`config.mk`:
```
export PLATFORM = asap7
export DESIGN_NAME = ingress_frame_arbiter_flat
export DESIGN_NICKNAME = d
export VERILOG_FILES = /design/src/rtl/ingress_frame_arbiter_if.sv /design/src/rtl/ingress_frame_arbiter.sv /design/src/flat_wrapper.sv
export SDC_FILE = /design/constraint.sdc
export NUM_CORES = 1
export LEC_CHECK = 0
export ABC_CLOCK_PERIOD_IN_PS = 160
export BUFFER_PORTS_ARGS = -buffer_cell BUFx2_ASAP7_75t_R
export CAP_MARGIN = 20
export CORE_ASPECT_RATIO = 0.8
export CORE_UTILIZATION = 37
export CORNER = BC
export DETAILED_ROUTE_END_ITERATION = 8
export MAX_ROUTING_LAYER = M5
export PLACE_DENSITY = 0.86
export SYNTH_ARGS = -nofsm -noshare
export SYNTH_HDL_FRONTEND = slang
export SYNTH_SLANG_ARGS = --single-unit
```
`constraint.sdc`:
```
# times in ps, capacitances in fF
create_clock -name clk -period 160 [get_ports clk]
set_input_delay 8 -clock clk [delete_from_list [all_inputs] [get_ports clk]]
set_output_delay 8 -clock clk [all_outputs]
set_load 1 [all_outputs]
```
`src/rtl/ingress_frame_arbiter_if.sv`:
```
// ingress_frame_arbiter_if
//   Bundles the NUM_PORTS ingress AXI-Stream requesters and the merged
//   egress stream of the ingress frame arbiter.
//   master : arbiter view. It drives s_tready and the merged m_* stream, and
//            samples s_tvalid/s_tdata/s_tlast and m_tready.
//   slave  : environment view (requesters plus frame parser), the mirror image.
//   s_tdata is flat: port i occupies bits [i*DATA_W +: DATA_W].
interface ingress_frame_arbiter_if #(
  parameter int NUM_PORTS = 4,
  parameter int DATA_W    = 64
);
  localparam int PW = $clog2(NUM_PORTS);

  logic [NUM_PORTS-1:0]        s_tvalid;
  logic [NUM_PORTS-1:0]        s_tready;
  logic [NUM_PORTS*DATA_W-1:0] s_tdata;
  logic [NUM_PORTS-1:0]        s_tlast;
  logic                        m_tvalid;
  logic                        m_tready;
  logic [DATA_W-1:0]           m_tdata;
  logic                        m_tlast;
  logic [PW-1:0]               m_tid;
  logic                        m_abort;

  modport master (
    input  s_tvalid, s_tdata, s_tlast, m_tready,
    output s_tready, m_tvalid, m_tdata, m_tlast, m_tid, m_abort
  );

  modport slave (
    output s_tvalid, s_tdata, s_tlast, m_tready,
    input  s_tready, m_tvalid, m_tdata, m_tlast, m_tid, m_abort
  );
endinterface

```
`src/rtl/ingress_frame_arbiter.sv`:
```
// ingress_frame_arbiter
//   Round-robin, frame-granular arbiter merging NUM_PORTS AXI-Stream
//   requesters into one stream toward the frame parser. A grant is taken in
//   IDLE (one bubble cycle per frame) and held until the granted port's
//   tlast is accepted; the datapath in BUSY is purely combinational.
//
//   Optional feature, macro INGRESS_ARB_WATCHDOG_EN: stall watchdog. After
//   STALL_LIMIT consecutive cycles with the granted port idle mid-frame, a
//   synthetic abort beat (tdata 0, tlast 1, m_abort 1) is emitted and the
//   rest of the stalled frame is sunk up to its tlast.
//
// Ports
//   clk       : clock, rising edge
//   rst_n     : asynchronous active-low reset
//   bus       : ingress_frame_arbiter_if.master (s_* requesters, m_* merged)
//   busy      : a grant is held (state != IDLE)
//   stall_err : one-cycle pulse in the first ABORT cycle (0 without watchdog)
module ingress_frame_arbiter #(
  parameter int NUM_PORTS   = 4,
  parameter int DATA_W      = 64,
  parameter int STALL_LIMIT = 256
) (
  input  logic                    clk,
  input  logic                    rst_n,
  ingress_frame_arbiter_if.master bus,
  output logic                    busy,
  output logic                    stall_err
);
  localparam int PW = $clog2(NUM_PORTS);

  if (NUM_PORTS < 2 || NUM_PORTS > 8) begin : g_np_chk
    $error("ingress_frame_arbiter: NUM_PORTS must be 2..8");
  end
  if (STALL_LIMIT < 2 || STALL_LIMIT > 65535) begin : g_sl_chk
    $error("ingress_frame_arbiter: STALL_LIMIT must be 2..65535");
  end

`ifdef INGRESS_ARB_WATCHDOG_EN
  typedef enum logic [1:0] {IDLE, BUSY, ABORT, DRAIN} state_t;
`else
  typedef enum logic {IDLE, BUSY} state_t;
`endif

  state_t                state, state_nx;
  logic [PW-1:0]         gnt, gnt_nx, rr_ptr, rr_nx, pick, gnt_inc;
  logic [PW-1:0]         cand [NUM_PORTS];
  logic [NUM_PORTS-1:0]  s_rdy;
  logic                  m_vld, m_lst, m_ab;
  logic [DATA_W-1:0]     m_dat;
  logic [PW-1:0]         m_id;
`ifdef INGRESS_ARB_WATCHDOG_EN
  logic [15:0]           stall_cnt, cnt_nx;
  logic                  err_q, err_nx;
`endif

  // cand[k]: port visited k-th when searching cyclically from rr_ptr
  for (genvar k = 0; k < NUM_PORTS; k++) begin : g_cand
    assign cand[k] = PW'((int'(rr_ptr) + k) % NUM_PORTS);
  end

  // Descending scan so the nearest requester (smallest k) wins
  always_comb begin
    pick = rr_ptr;
    for (int k = NUM_PORTS - 1; k >= 0; k--) begin
      if (bus.s_tvalid[cand[k]]) pick = cand[k];
    end
  end

  assign gnt_inc = (gnt == PW'(NUM_PORTS - 1)) ? '0 : gnt + 1'b1;

  always_ff @(posedge clk or negedge rst_n) begin
    if (!rst_n) begin
      state     <= IDLE;
      gnt       <= '0;
      rr_ptr    <= '0;
`ifdef INGRESS_ARB_WATCHDOG_EN
      stall_cnt <= '0;
      err_q     <= 1'b0;
`endif
    end else begin
      state     <= state_nx;
      gnt       <= gnt_nx;
      rr_ptr    <= rr_nx;
`ifdef INGRESS_ARB_WATCHDOG_EN
      stall_cnt <= cnt_nx;
      err_q     <= err_nx;
`endif
    end
  end

  always_comb begin
    state_nx = state;
    gnt_nx   = gnt;
    rr_nx    = rr_ptr;
    s_rdy    = '0;
    m_vld    = 1'b0;
    m_dat    = '0;
    m_lst    = 1'b0;
    m_ab     = 1'b0;
    m_id     = '0;
`ifdef INGRESS_ARB_WATCHDOG_EN
    cnt_nx   = '0;
    err_nx   = 1'b0;
`endif
    case (state)
      IDLE: begin
        if (|bus.s_tvalid) begin
          gnt_nx   = pick;
          state_nx = BUSY;
        end
      end
      BUSY: begin
        m_id       = gnt;
        m_vld      = bus.s_tvalid[gnt];
        m_dat      = bus.s_tdata[int'(gnt)*DATA_W +: DATA_W];
        m_lst      = bus.s_tlast[gnt];
        s_rdy[gnt] = bus.m_tready;
        if (m_vld && bus.m_tready && m_lst) begin
          state_nx = IDLE;
          rr_nx    = gnt_inc;
        end
`ifdef INGRESS_ARB_WATCHDOG_EN
        // cnt_nx stays 0 on any cycle the granted port is valid
        if (!bus.s_tvalid[gnt]) begin
          if (stall_cnt == 16'(STALL_LIMIT - 1)) begin
            state_nx = ABORT;
            err_nx   = 1'b1;
          end else begin
            cnt_nx = stall_cnt + 16'd1;
          end
        end
`endif
      end
`ifdef INGRESS_ARB_WATCHDOG_EN
      ABORT: begin
        m_id  = gnt;
        m_vld = 1'b1;
        m_lst = 1'b1;
        m_ab  = 1'b1;
        if (bus.m_tready) state_nx = DRAIN;
      end
      DRAIN: begin
        // sink the remainder of the stalled frame, nothing goes downstream
        m_id       = gnt;
        s_rdy[gnt] = 1'b1;
        if (bus.s_tvalid[gnt] && bus.s_tlast[gnt]) begin
          state_nx = IDLE;
          rr_nx    = gnt_inc;
        end
      end
`endif
      default: state_nx = IDLE;
    endcase
  end

  assign bus.s_tready = s_rdy;
  assign bus.m_tvalid = m_vld;
  assign bus.m_tdata  = m_dat;
  assign bus.m_tlast  = m_lst;
  assign bus.m_tid    = m_id;
  assign busy         = (state != IDLE);
`ifdef INGRESS_ARB_WATCHDOG_EN
  assign bus.m_abort  = m_ab;
  assign stall_err    = err_q;
`else
  assign bus.m_abort  = 1'b0;
  assign stall_err    = 1'b0;
`endif
endmodule

```
`src/flat_wrapper.sv`:
```
// flat-port wrapper written by rule: the top's interface ports become plain ports
module ingress_frame_arbiter_flat 
#(
  parameter int NUM_PORTS   = 4,
  parameter int DATA_W      = 64,
  parameter int STALL_LIMIT = 256
)
  (clk, rst_n, busy, stall_err, bus_s_tvalid, bus_s_tdata, bus_s_tlast, bus_m_tready, bus_s_tready, bus_m_tvalid, bus_m_tdata, bus_m_tlast, bus_m_tid, bus_m_abort);
  ingress_frame_arbiter_if #(.NUM_PORTS(NUM_PORTS), .DATA_W(DATA_W)) bus_i ();
  input  logic clk;
  input  logic rst_n;
  output logic busy;
  output logic stall_err;
  input wire logic [$bits(bus_i.s_tvalid)-1:0] bus_s_tvalid;
  input wire logic [$bits(bus_i.s_tdata)-1:0] bus_s_tdata;
  input wire logic [$bits(bus_i.s_tlast)-1:0] bus_s_tlast;
  input wire logic [$bits(bus_i.m_tready)-1:0] bus_m_tready;
  output wire logic [$bits(bus_i.s_tready)-1:0] bus_s_tready;
  output wire logic [$bits(bus_i.m_tvalid)-1:0] bus_m_tvalid;
  output wire logic [$bits(bus_i.m_tdata)-1:0] bus_m_tdata;
  output wire logic [$bits(bus_i.m_tlast)-1:0] bus_m_tlast;
  output wire logic [$bits(bus_i.m_tid)-1:0] bus_m_tid;
  output wire logic [$bits(bus_i.m_abort)-1:0] bus_m_abort;
  assign bus_i.s_tvalid = bus_s_tvalid;
  assign bus_i.s_tdata = bus_s_tdata;
  assign bus_i.s_tlast = bus_s_tlast;
  assign bus_i.m_tready = bus_m_tready;
  assign bus_s_tready = bus_i.s_tready;
  assign bus_m_tvalid = bus_i.m_tvalid;
  assign bus_m_tdata = bus_i.m_tdata;
  assign bus_m_tlast = bus_i.m_tlast;
  assign bus_m_tid = bus_i.m_tid;
  assign bus_m_abort = bus_i.m_abort;
  ingress_frame_arbiter #(.NUM_PORTS(NUM_PORTS), .DATA_W(DATA_W), .STALL_LIMIT(STALL_LIMIT)) u_core (.clk(clk), .rst_n(rst_n), .bus(bus_i), .busy(busy), .stall_err(stall_err));
endmodule
```
# Word level (Yosys, flattened, before mapping)
# Index checks and enable logic that the tools add are counted.
# classes
addsub,4
order_cmp,6
n_eq_ne,1
shifts,1
mux,27
n_bitwise,2
reduce_logical,6
# ops
cell,n
$shiftx A256 B9 Y64,1
$mux W64,1
$lt A2 B3 Y1 const B,5
$bmux W1 S2,6
$mux W2,6
$mux W1,11
$add A2 B1 Y2 const B,2
$add A2 B2 Y2 const B,2
$and A4 B4 Y4,1
$mux W4,1
$reduce_and A2 Y1,2
$reduce_or A4 Y1,1
$logic_and A1 B1 Y1,3
$demux W1 S2,1
$eq A2 B2 Y1 const B,1
$ge A2 B1 Y1 const B,1
$pmux W1 S2,1
$not A1 Y1,1
# totals
register_bits,5
input_bits,267
word_cells,50

# Logic depth before layout (Yosys ltp)
# Gate-level depths: netlist (run 1).
# logic_depth
depth_word,7
depth_mapped,7
depth_no_buf,5

# Worst setup path before layout (run 1)
# No wires, ideal clock.
# synth_path
path_type,register to register
start,register u_core.gnt[1]
end,register u_core.rr_ptr[1]
setup_ps,14.7
arrival_ps,172.9
required_ps,145.3
setup_slack_ps,-27.6
stages_incl_launch_ff,8
cell_sequence,DFFASRHQNx1 BUFx6f BUFx6f NAND2x1 OA211x2 OR5x1 NAND2x1 OA21x2
# synth_between
elab_chain_cells,5
# synth_rtl
element,line_no,source
"start, declared",ingress_frame_arbiter.sv:45,"logic [PW-1:0] gnt, gnt_nx, rr_ptr, rr_nx, pick, gnt_inc;"
"start signal, assigned",ingress_frame_arbiter.sv:82,gnt <= gnt_nx;
$bmux W1 S2,ingress_frame_arbiter.sv:114,m_vld = bus.s_tvalid[gnt];
$mux W1 (not written as such),ingress_frame_arbiter.sv:114,
$logic_and A1 B1 Y1 (2 in series),ingress_frame_arbiter.sv:118,if (m_vld && bus.m_tready && m_lst) begin
$reduce_and A2 Y1 (no line),--,
"end signal, assigned",ingress_frame_arbiter.sv:83,rr_ptr <= rr_nx;
"end, declared",ingress_frame_arbiter.sv:45,
# Several ways; a longest one is shown, not always the timed one. The select of a mux whose other input is x is not followed.
# A chain may end at the register's enable or synchronous reset.

# Worst setup path in the final report (run 1)
# layout_path
start,register u_core.gnt[1]
end,output bus_m_tdata[9]
# layout_between
elab_chain_cells,2
# layout_rtl
element,line_no,source
$shiftx A256 B9 Y64,ingress_frame_arbiter.sv:115,m_dat = bus.s_tdata[int'(gnt)*DATA_W +: DATA_W];
$mux W64,ingress_frame_arbiter.sv:105,case (state)
"end, declared",flat_wrapper.sv:20,output wire logic [$bits(bus_i.m_tdata)-1:0] bus_m_tdata;
# No other way between the ends.

==> results of run 1 <==
## flip-flops by register name (all words and copies together), names as in the netlist
signal and flops:
u_core.busy 1, u_core.gnt 2, u_core.rr_ptr 2
## final cells by class
type / instances / area (um^2)
repair buffers: 392 / 32.2
fillers: 691 / 47.6
flip-flops and latches: 5 / 1.90
multi-input cells: 431 / 40.5
inverters: 13 / 0.714
tie cells: 7 / 0.306
clock buffers: 4 / 0.379
well taps: 74 / 2.16
## stage by stage
| stage | area, um^2 | TNS (ps) | utilization, % |
|---|---|---|---|
| 6_report | 78.1 | -4138 | 62.1 |
| 5_1_grt | 78.1 | -4492 | 62.1 |
| 4_1_cts | 77.1 | -4040 | 61.4 |
| 3_5_place_dp | 73.6 | -1872 | 58.6 |
| 3_3_place_gp | 73.6 | -1787 | 58.6 |
| 2_1_floorplan | 48.6 | -221 | - |
## worst max-delay path: cells and delay by family, from the launching register on
family	cells	cell delay [ps]
AOI/OAI and AO/OA	2	42
buffers and inverters	3	54
DFF	1	48
and+or+nand+nor	2	33
## synth_stat cells, drive strengths merged
master       n
AND2       130
AND3         4
AND5         1
AO21       131
AO221        1
AOI21        1
AOI211       2
AOI22        1
BUF         58
DFFASRHQN    5
INV         13
NAND2        8
NOR2         5
OA21         3
OA211       70
OAI21        1
OR2         64
OR3          5
OR4          2
OR5          1
TIEHI        1
TIELO        1
XOR2         1
## kinds of logic after synthesis
logic type      Yosys count  share of synthesized area [%]
buf+inv                  71                           10.5
simple gates            220                           40.9
xor+xnor                  1                          0.340
other cells               2                          0.185
flops                     5                           4.01
compound gates          210                           44.0
## what timing repair did
action / CTS / global route
resized for setup: 57 / 32
hold buffers: 3 / 0
gates cloned: 7 / 0
pin swaps: 2 / 8
endpoints found under the setup margin: 77 / 77
setup buffers: 5 / 2
hold endpoints to repair: 5 / 0
## worst max-delay path by stage
stage | start | to | slack [ps] | cells after the start
2_1_floorplan | u_core.gnt[1]$_DFFE_PN0P_ | u_core.rr_ptr[1]$_DFFE_PN0P_ | -27 | 7
3_3_place_gp | u_core.gnt[1]$_DFFE_PN0P_ | bus_m_tdata[47] | -32 | 7
3_5_place_dp | u_core.gnt[0]$_DFFE_PN0P_ | u_core.rr_ptr[1]$_DFFE_PN0P_ | -34 | 5
4_1_cts | u_core.gnt[1]$_DFFE_PN0P_ | bus_m_tdata[58] | -61 | 7
5_1_grt | u_core.gnt[1]$_DFFE_PN0P_ | bus_m_tdata[30] | -67 | 7
6_report | u_core.gnt[1]$_DFFE_PN0P_ | bus_m_tdata[9] | -64 | 7
## power breakdown
group | switching [mW] | leakage [nW] | internal, mW | total, mW
Sequential | 0.0345 | 0.623 | 0.0828 | 0.117
Combinational | 1.42 | 54.7 | 2.39 | 3.81
Clock | 0.0197 | 0.272 | 0.0523 | 0.0720
Total | 1.47 | 55.6 | 2.53 | 4.00
## routing by layer
| metal | track usage, % | routed length [um] | vias up |
|---|---|---|---|
| M1 | - | - | 2436 |
| M2 | 25.6 | 597 | 2903 |
| M3 | 21.3 | 744 | 591 |
| M4 | 6.09 | 333 | 192 |
| M5 | 6.97 | 200 | 0 |
| M6 | - | 0 | 0 |
| M7 | - | 0 | - |
==> flow_summary.json, run 1 <==
{
  "reg2reg_depth": 8,
  "ir_drop_mv": 10.8,
  "hold_violations": 0,
  "floorplan.rows": 37,
  "finalSetupViolations": 76,
  "placedCellCount": 905,
  "ios": 342,
  "crit_type": "register to output pin",
  "tightest_slew_ps": 88.5,
  "synth_area_leaders": "AO21x1 24%, AND2x2 24%, OA211x2 17%, OR2x2 12%, BUFx2 8.5%",
  "drc": 0,
  "drv_slew": 0,
  "synthesis.area_um2": 47.2,
  "ys_ff_latch": 5,
  "initial_utilization_pct": 37.6,
  "drive_above_1_share_pct": 78.5,
  "clk_path_buf_depth": 2,
  "drv_cap": 0,
  "r2r_end": "u_core.rr_ptr[1]$_DFFE_PN0P_",
  "clkTransAtPathRegs_ps": 8,
  "drtAntennaViolNets": 0,
  "status": "finished, violations left",
  "clock_sinks": 5,
  "cts_buffers": 3,
  "crit_chain": "BUFx6f, BUFx12f, AND2x2, AO21x1, OR2x2, OA211x2, BUFx2",
  "die_h_um": 12.1,
  "dp_hpwl_um": 1490,
  "routedWlPerCell_um": 2.02,
  "required_ps": 152,
  "r2r_slack_ps": -55,
  "synth_top_area_share_pct": 24.3,
  "critical_path.max_stage_delay_ps": 48,
  "finalHoldWorstSlack_ps": 4.47,
  "grt_overflow_total": 0,
  "yosysTopAreaCell": "AO21x1",
  "pre_cts_ws_ps": -34.3,
  "wirelength_um": 1880,
  "area_growth_pct": 65.3,
  "clockRootBuffer": "BUFx4",
  "htree_levels": 1,
  "io_buffers": 339,
  "drt_pre_antenna_iters": 4,
  "first_global_vias": 5852,
  "min_path_type": "primary input to async pin",
  "ys_seq_area_share_pct": 4.01,
  "post-route-min-period_ps": 224,
  "final.setup.worst_slack_ps": -63.6,
  "leakage_nw": 55.6,
  "cts_tree": "done",
  "syn_area_per_cell_um2": 0.0928,
  "die_area_um2": 177,
  "drtIter0Drc": 200,
  "gp_congestion": 0.639,
  "design.core.area_um2": 126,
  "vias_per_cell": 6.61,
  "layout.cells.most_common_list": "308 x BUFx2, 131 x AO21x1, 128 x AND2x2",
  "grt_usage_pct": 15.8,
  "insertion_delay_ps": 34,
  "cp.arrival_ps": 216,
  "die_x_um": 14.6,
  "yosysUniqueCellTypes": 25,
  "cp-end-kind": "output pin",
  "grt_start_max_net_pins": 44,
  "fmax_mhz": 4470,
  "r2r_start": "u_core.gnt[1]$_DFFE_PN0P_",
  "clock_skew_ps": 0.697,
  "powerDensity_nw_per_um2": 51200,
  "rsz0062_at_grt": "true",
  "vias": 6122,
  "violations": "setup timing",
  "postSynthCellCount": 509,
  "antenna_cells": 0,
  "stdcell_count": 926,
  "crit_fanout": 21,
  "final_common_cell": "BUFx2",
  "worstSetupStartpointType": "register",
  "yosys_warnings": 1,
  "final_nets": 1120,
  "slew_headroom_pct": 72.3,
  "grt_pass1_wl_um": 2810,
  "p_total_mw": 4.00,
  "worst_path_max_delay_cell": "DFFASRHQNx1",
  "fin_crit_sh_pct": 140
}
Power figures use the tool's default switching activity.
==> run 2: changes to the inputs <==
ABC_AREA = 1   (was unset)
CORE_UTILIZATION = 32   (was 37)
PLACE_DENSITY = 0.87   (was 0.86)
==> run 2 against run 1 <==
Effect of this change: the flow still finishes with violations (setup timing); sequential power is 17% lower; flip-flop and latch count stayed put; critical path depth is 1 lower; critical path type unchanged; wire length is 1.3% lower.
==> flow_summary.json, run 2 <==
{
  "status": "finished, violations left",
  "violations": "setup timing",
  "htree_levels": 1,
  "synth_common_cells": "130 x AO22x1, 67 x OA21x2, 38 x BUFx2",
  "grt_overflow_total": 0,
  "pwr-share-comb_pct": 95.1,
  "antenna_cells": 0,
  "drv_slew": 0,
  "placed_cell_area_um2": 62.1,
  "reg2reg_depth": 9,
  "fmax_mhz": 4810,
  "rsz0062_at_grt": "true",
  "drtAntennaViolNets": 0,
  "synthFlopType": "DFFASRHQNx1",
  "first_global_vias": 5230,
  "vias": 5252,
  "grt_start_max_net_pins": 45,
  "postSynthCellCount": 316,
  "switching_share_pct": 40.6,
  "drt_pre_antenna_iters": 4,
  "clockRootBuffer": "BUFx4",
  "clkPwrFrac_pct": 2.1,
  "initial_utilization_pct": 32.9,
  "yosysTopAreaCell": "AO22x1",
  "die_area_um2": 157,
  "final_common_cell": "BUFx2",
  "synthesis.area_um2": 35.4,
  "clock_skew_ps": 0.580,
  "required_ps": 152,
  "finalHoldWorstSlack_ps": 4.38,
  "r2r_end": "u_core.rr_ptr[1]$_DFFE_PN0P_",
  "n_fill_cell": 550,
  "totalNegativeSetupSlack_ps": -3106,
  "drtIter0Drc": 80,
  "layout.cells.most_common_list": "326 x BUFx2, 110 x AO22x1, 67 x OA21x2",
  "async_flop_share_pct": 100,
  "hold_violations": 0,
  "clkTransAtPathRegs_ps": 8,
  "r2r_slack_ps": -40,
  "synth_top_area_share_pct": 48.1,
  "tightest_slew_ps": 69.4,
  "utilization_pct": 62.1,
  "finalSetupViolations": 73,
  "crit_fanout": 33,
  "gp_congestion": 0.729,
  "leakage_nw": 37.7,
  "power.internal_mw": 2.06,
  "post-route-cell-area_um2": 66.8,
  "floorplan.rows": 34,
  "final_nets": 944,
  "crit_type": "register to output pin",
  "min_path_type": "primary input to async pin",
  "ys_seq_area_share_pct": 5.35,
  "post-route-min-period_ps": 208,
  "cp-end-kind": "output pin",
  "yosysUniqueCellTypes": 24,
  "clock_sinks": 5,
  "final.setup.worst_slack_ps": -47.9,
  "cp.arrival_ps": 200,
  "ir_drop_mv": 11.1,
  "yosys_warnings": 1,
  "cts_buffers": 3,
  "grt_usage_pct": 17.5,
  "seq_power_share_pct": 2.8,
  "slew_headroom_pct": 78.3,
  "die_h_um": 11.4,
  "grt_pass1_wl_um": 2730,
  "dp_hpwl_um": 1450,
  "wirelength_um": 1850,
  "area_growth_pct": 88.4,
  "powerDensity_nw_per_um2": 52000,
  "ys_ff_latch": 5,
  "synth_area_leaders": "AO22x1 48%, OA21x2 19%, BUFx2 7.8%, DFFASRHQNx1 5.3%, NOR2x1 4.4%",
  "design.core.area_um2": 108,
  "drive_above_1_share_pct": 74.3,
  "insertion_delay_ps": 33,
  "io_buffers": 339,
  "routedWlPerCell_um": 2.49,
  "vias_per_cell": 7.06,
  "r2r_start": "u_core.gnt[0]$_DFFE_PN0P_",
  "synth.most_common_cell": "AO22x1",
  "p_sw_mw": 1.41,
  "drv_cap": 0,
  "worstSetupStartpointType": "register",
  "drc": 0,
  "die_x_um": 13.8,
  "fin_crit_sh_pct": 130,
  "cts_tree": "done",
  "syn_area_per_cell_um2": 0.112,
  "pre_cts_ws_ps": -18.7,
  "clk_path_buf_depth": 2,
  "ios": 342
}
-- run 2: cell types whose count changed in the layout (fill, tap and decap cells not counted), sizes merged, moves of 5 or more --
cell / previous run / this run
NAND2: 8 / 13
NOR2: 5 / 20
OA211: 70 / 0
OR3: 5 / 0
OAI21: 1 / 8
AO21: 131 / 3
AO22: 0 / 130
OR2: 64 / 1
OA21: 3 / 67
AND2: 130 / 5
-- run 2: cell families (layout without fill, tap and decap cells) --
kind of cell    Yosys count  count (layout)  share of synthesized area, %
xor+xnor                  1               1                         0.494
other cells               2               7                         0.247
simple gates             40              42                          10.2
buf+inv                  53             406                          10.3
compound gates          215             215                          73.3
flops                     5               5                          5.35
-- run 2: per-layer routing --
metal  vias up  part of all wire [%]  wire, um  global-route usage, %
M7           -                     0         0                      -
M3         560                    41       760                   24.7
M5           0                    11       207                   8.50
M1        1959                     -         -                      -
M2        2535                    32       599                   27.4
M6           0                     0         0                      -
M4         198                    15       282                   5.77
-- run 2: how the worst max path moves through the flow --
stage / startpoint / endpoint / slack (ps) / cells past startpoint
final: u_core.gnt[1]$_DFFE_PN0P_ / bus_m_tdata[59] / -48 / 6
after global routing: u_core.gnt[0]$_DFFE_PN0P_ / bus_m_tdata[19] / -52 / 6
after CTS: u_core.gnt[0]$_DFFE_PN0P_ / bus_m_tdata[31] / -43 / 6
after detailed placement: u_core.gnt[1]$_DFFE_PN0P_ / bus_m_tdata[60] / -19 / 6
after global placement: u_core.gnt[1]$_DFFE_PN0P_ / bus_m_tdata[60] / -17 / 6
after floorplan: u_core.gnt[0]$_DFFE_PN0P_ / bus_m_tdata[33] / -13 / 6
-- run 2: critical path: stages (launching register included) --
cell and delay, ps:
DFFASRHQNx1 41, BUFx6f 19, NOR2x2 15, BUFx6f 20
AO22x1 28, OA21x2 17, BUFx2 14
-- run 2: power groups by stage --
| stage | Clock (mW) | Combinational (mW) | Sequential [mW] |
|---|---|---|---|
| finish | 0.0717 | 3.30 | 0.0974 |
| global route | 0.0734 | 3.44 | 0.0984 |
| CTS | 0.0720 | 3.19 | 0.0956 |
| detailed placement | 0 | 2.86 | 0.102 |
| global placement | 0 | 2.83 | 0.101 |
| floorplan | 0 | 1.92 | 0.0983 |
-- run 2: final cells by class --
| class | instances | area [um^2] | area share, % |
|---|---|---|---|
| tie | 7 | 0.306 | 0.459 |
| timing repair buffer | 389 | 30.7 | 46.1 |
| clock buffer | 4 | 0.379 | 0.568 |
| multi-input combinational | 258 | 30.7 | 46.0 |
| inverter | 13 | 0.729 | 1.09 |
| tap | 68 | 1.98 | 2.97 |
| sequential | 5 | 1.90 | 2.84 |
-- run 2: repair_timing --
action                                  4_1_cts  5_1_grt
pin swaps                                     5        7
hold buffers                                  3        0
gates cloned                                 12        4
gates resized for setup                      60       28
endpoints found under the setup margin       75       75
setup buffers                                 5        3
hold endpoints to repair                      5        0
-- run 2: through the flow --
stage                     power (mW)  cells
after floorplan                 2.02    321
after global placement          2.93    713
after detailed placement        2.97    713
after CTS                       3.36    737
after global routing            3.61    744
final                           3.47    744
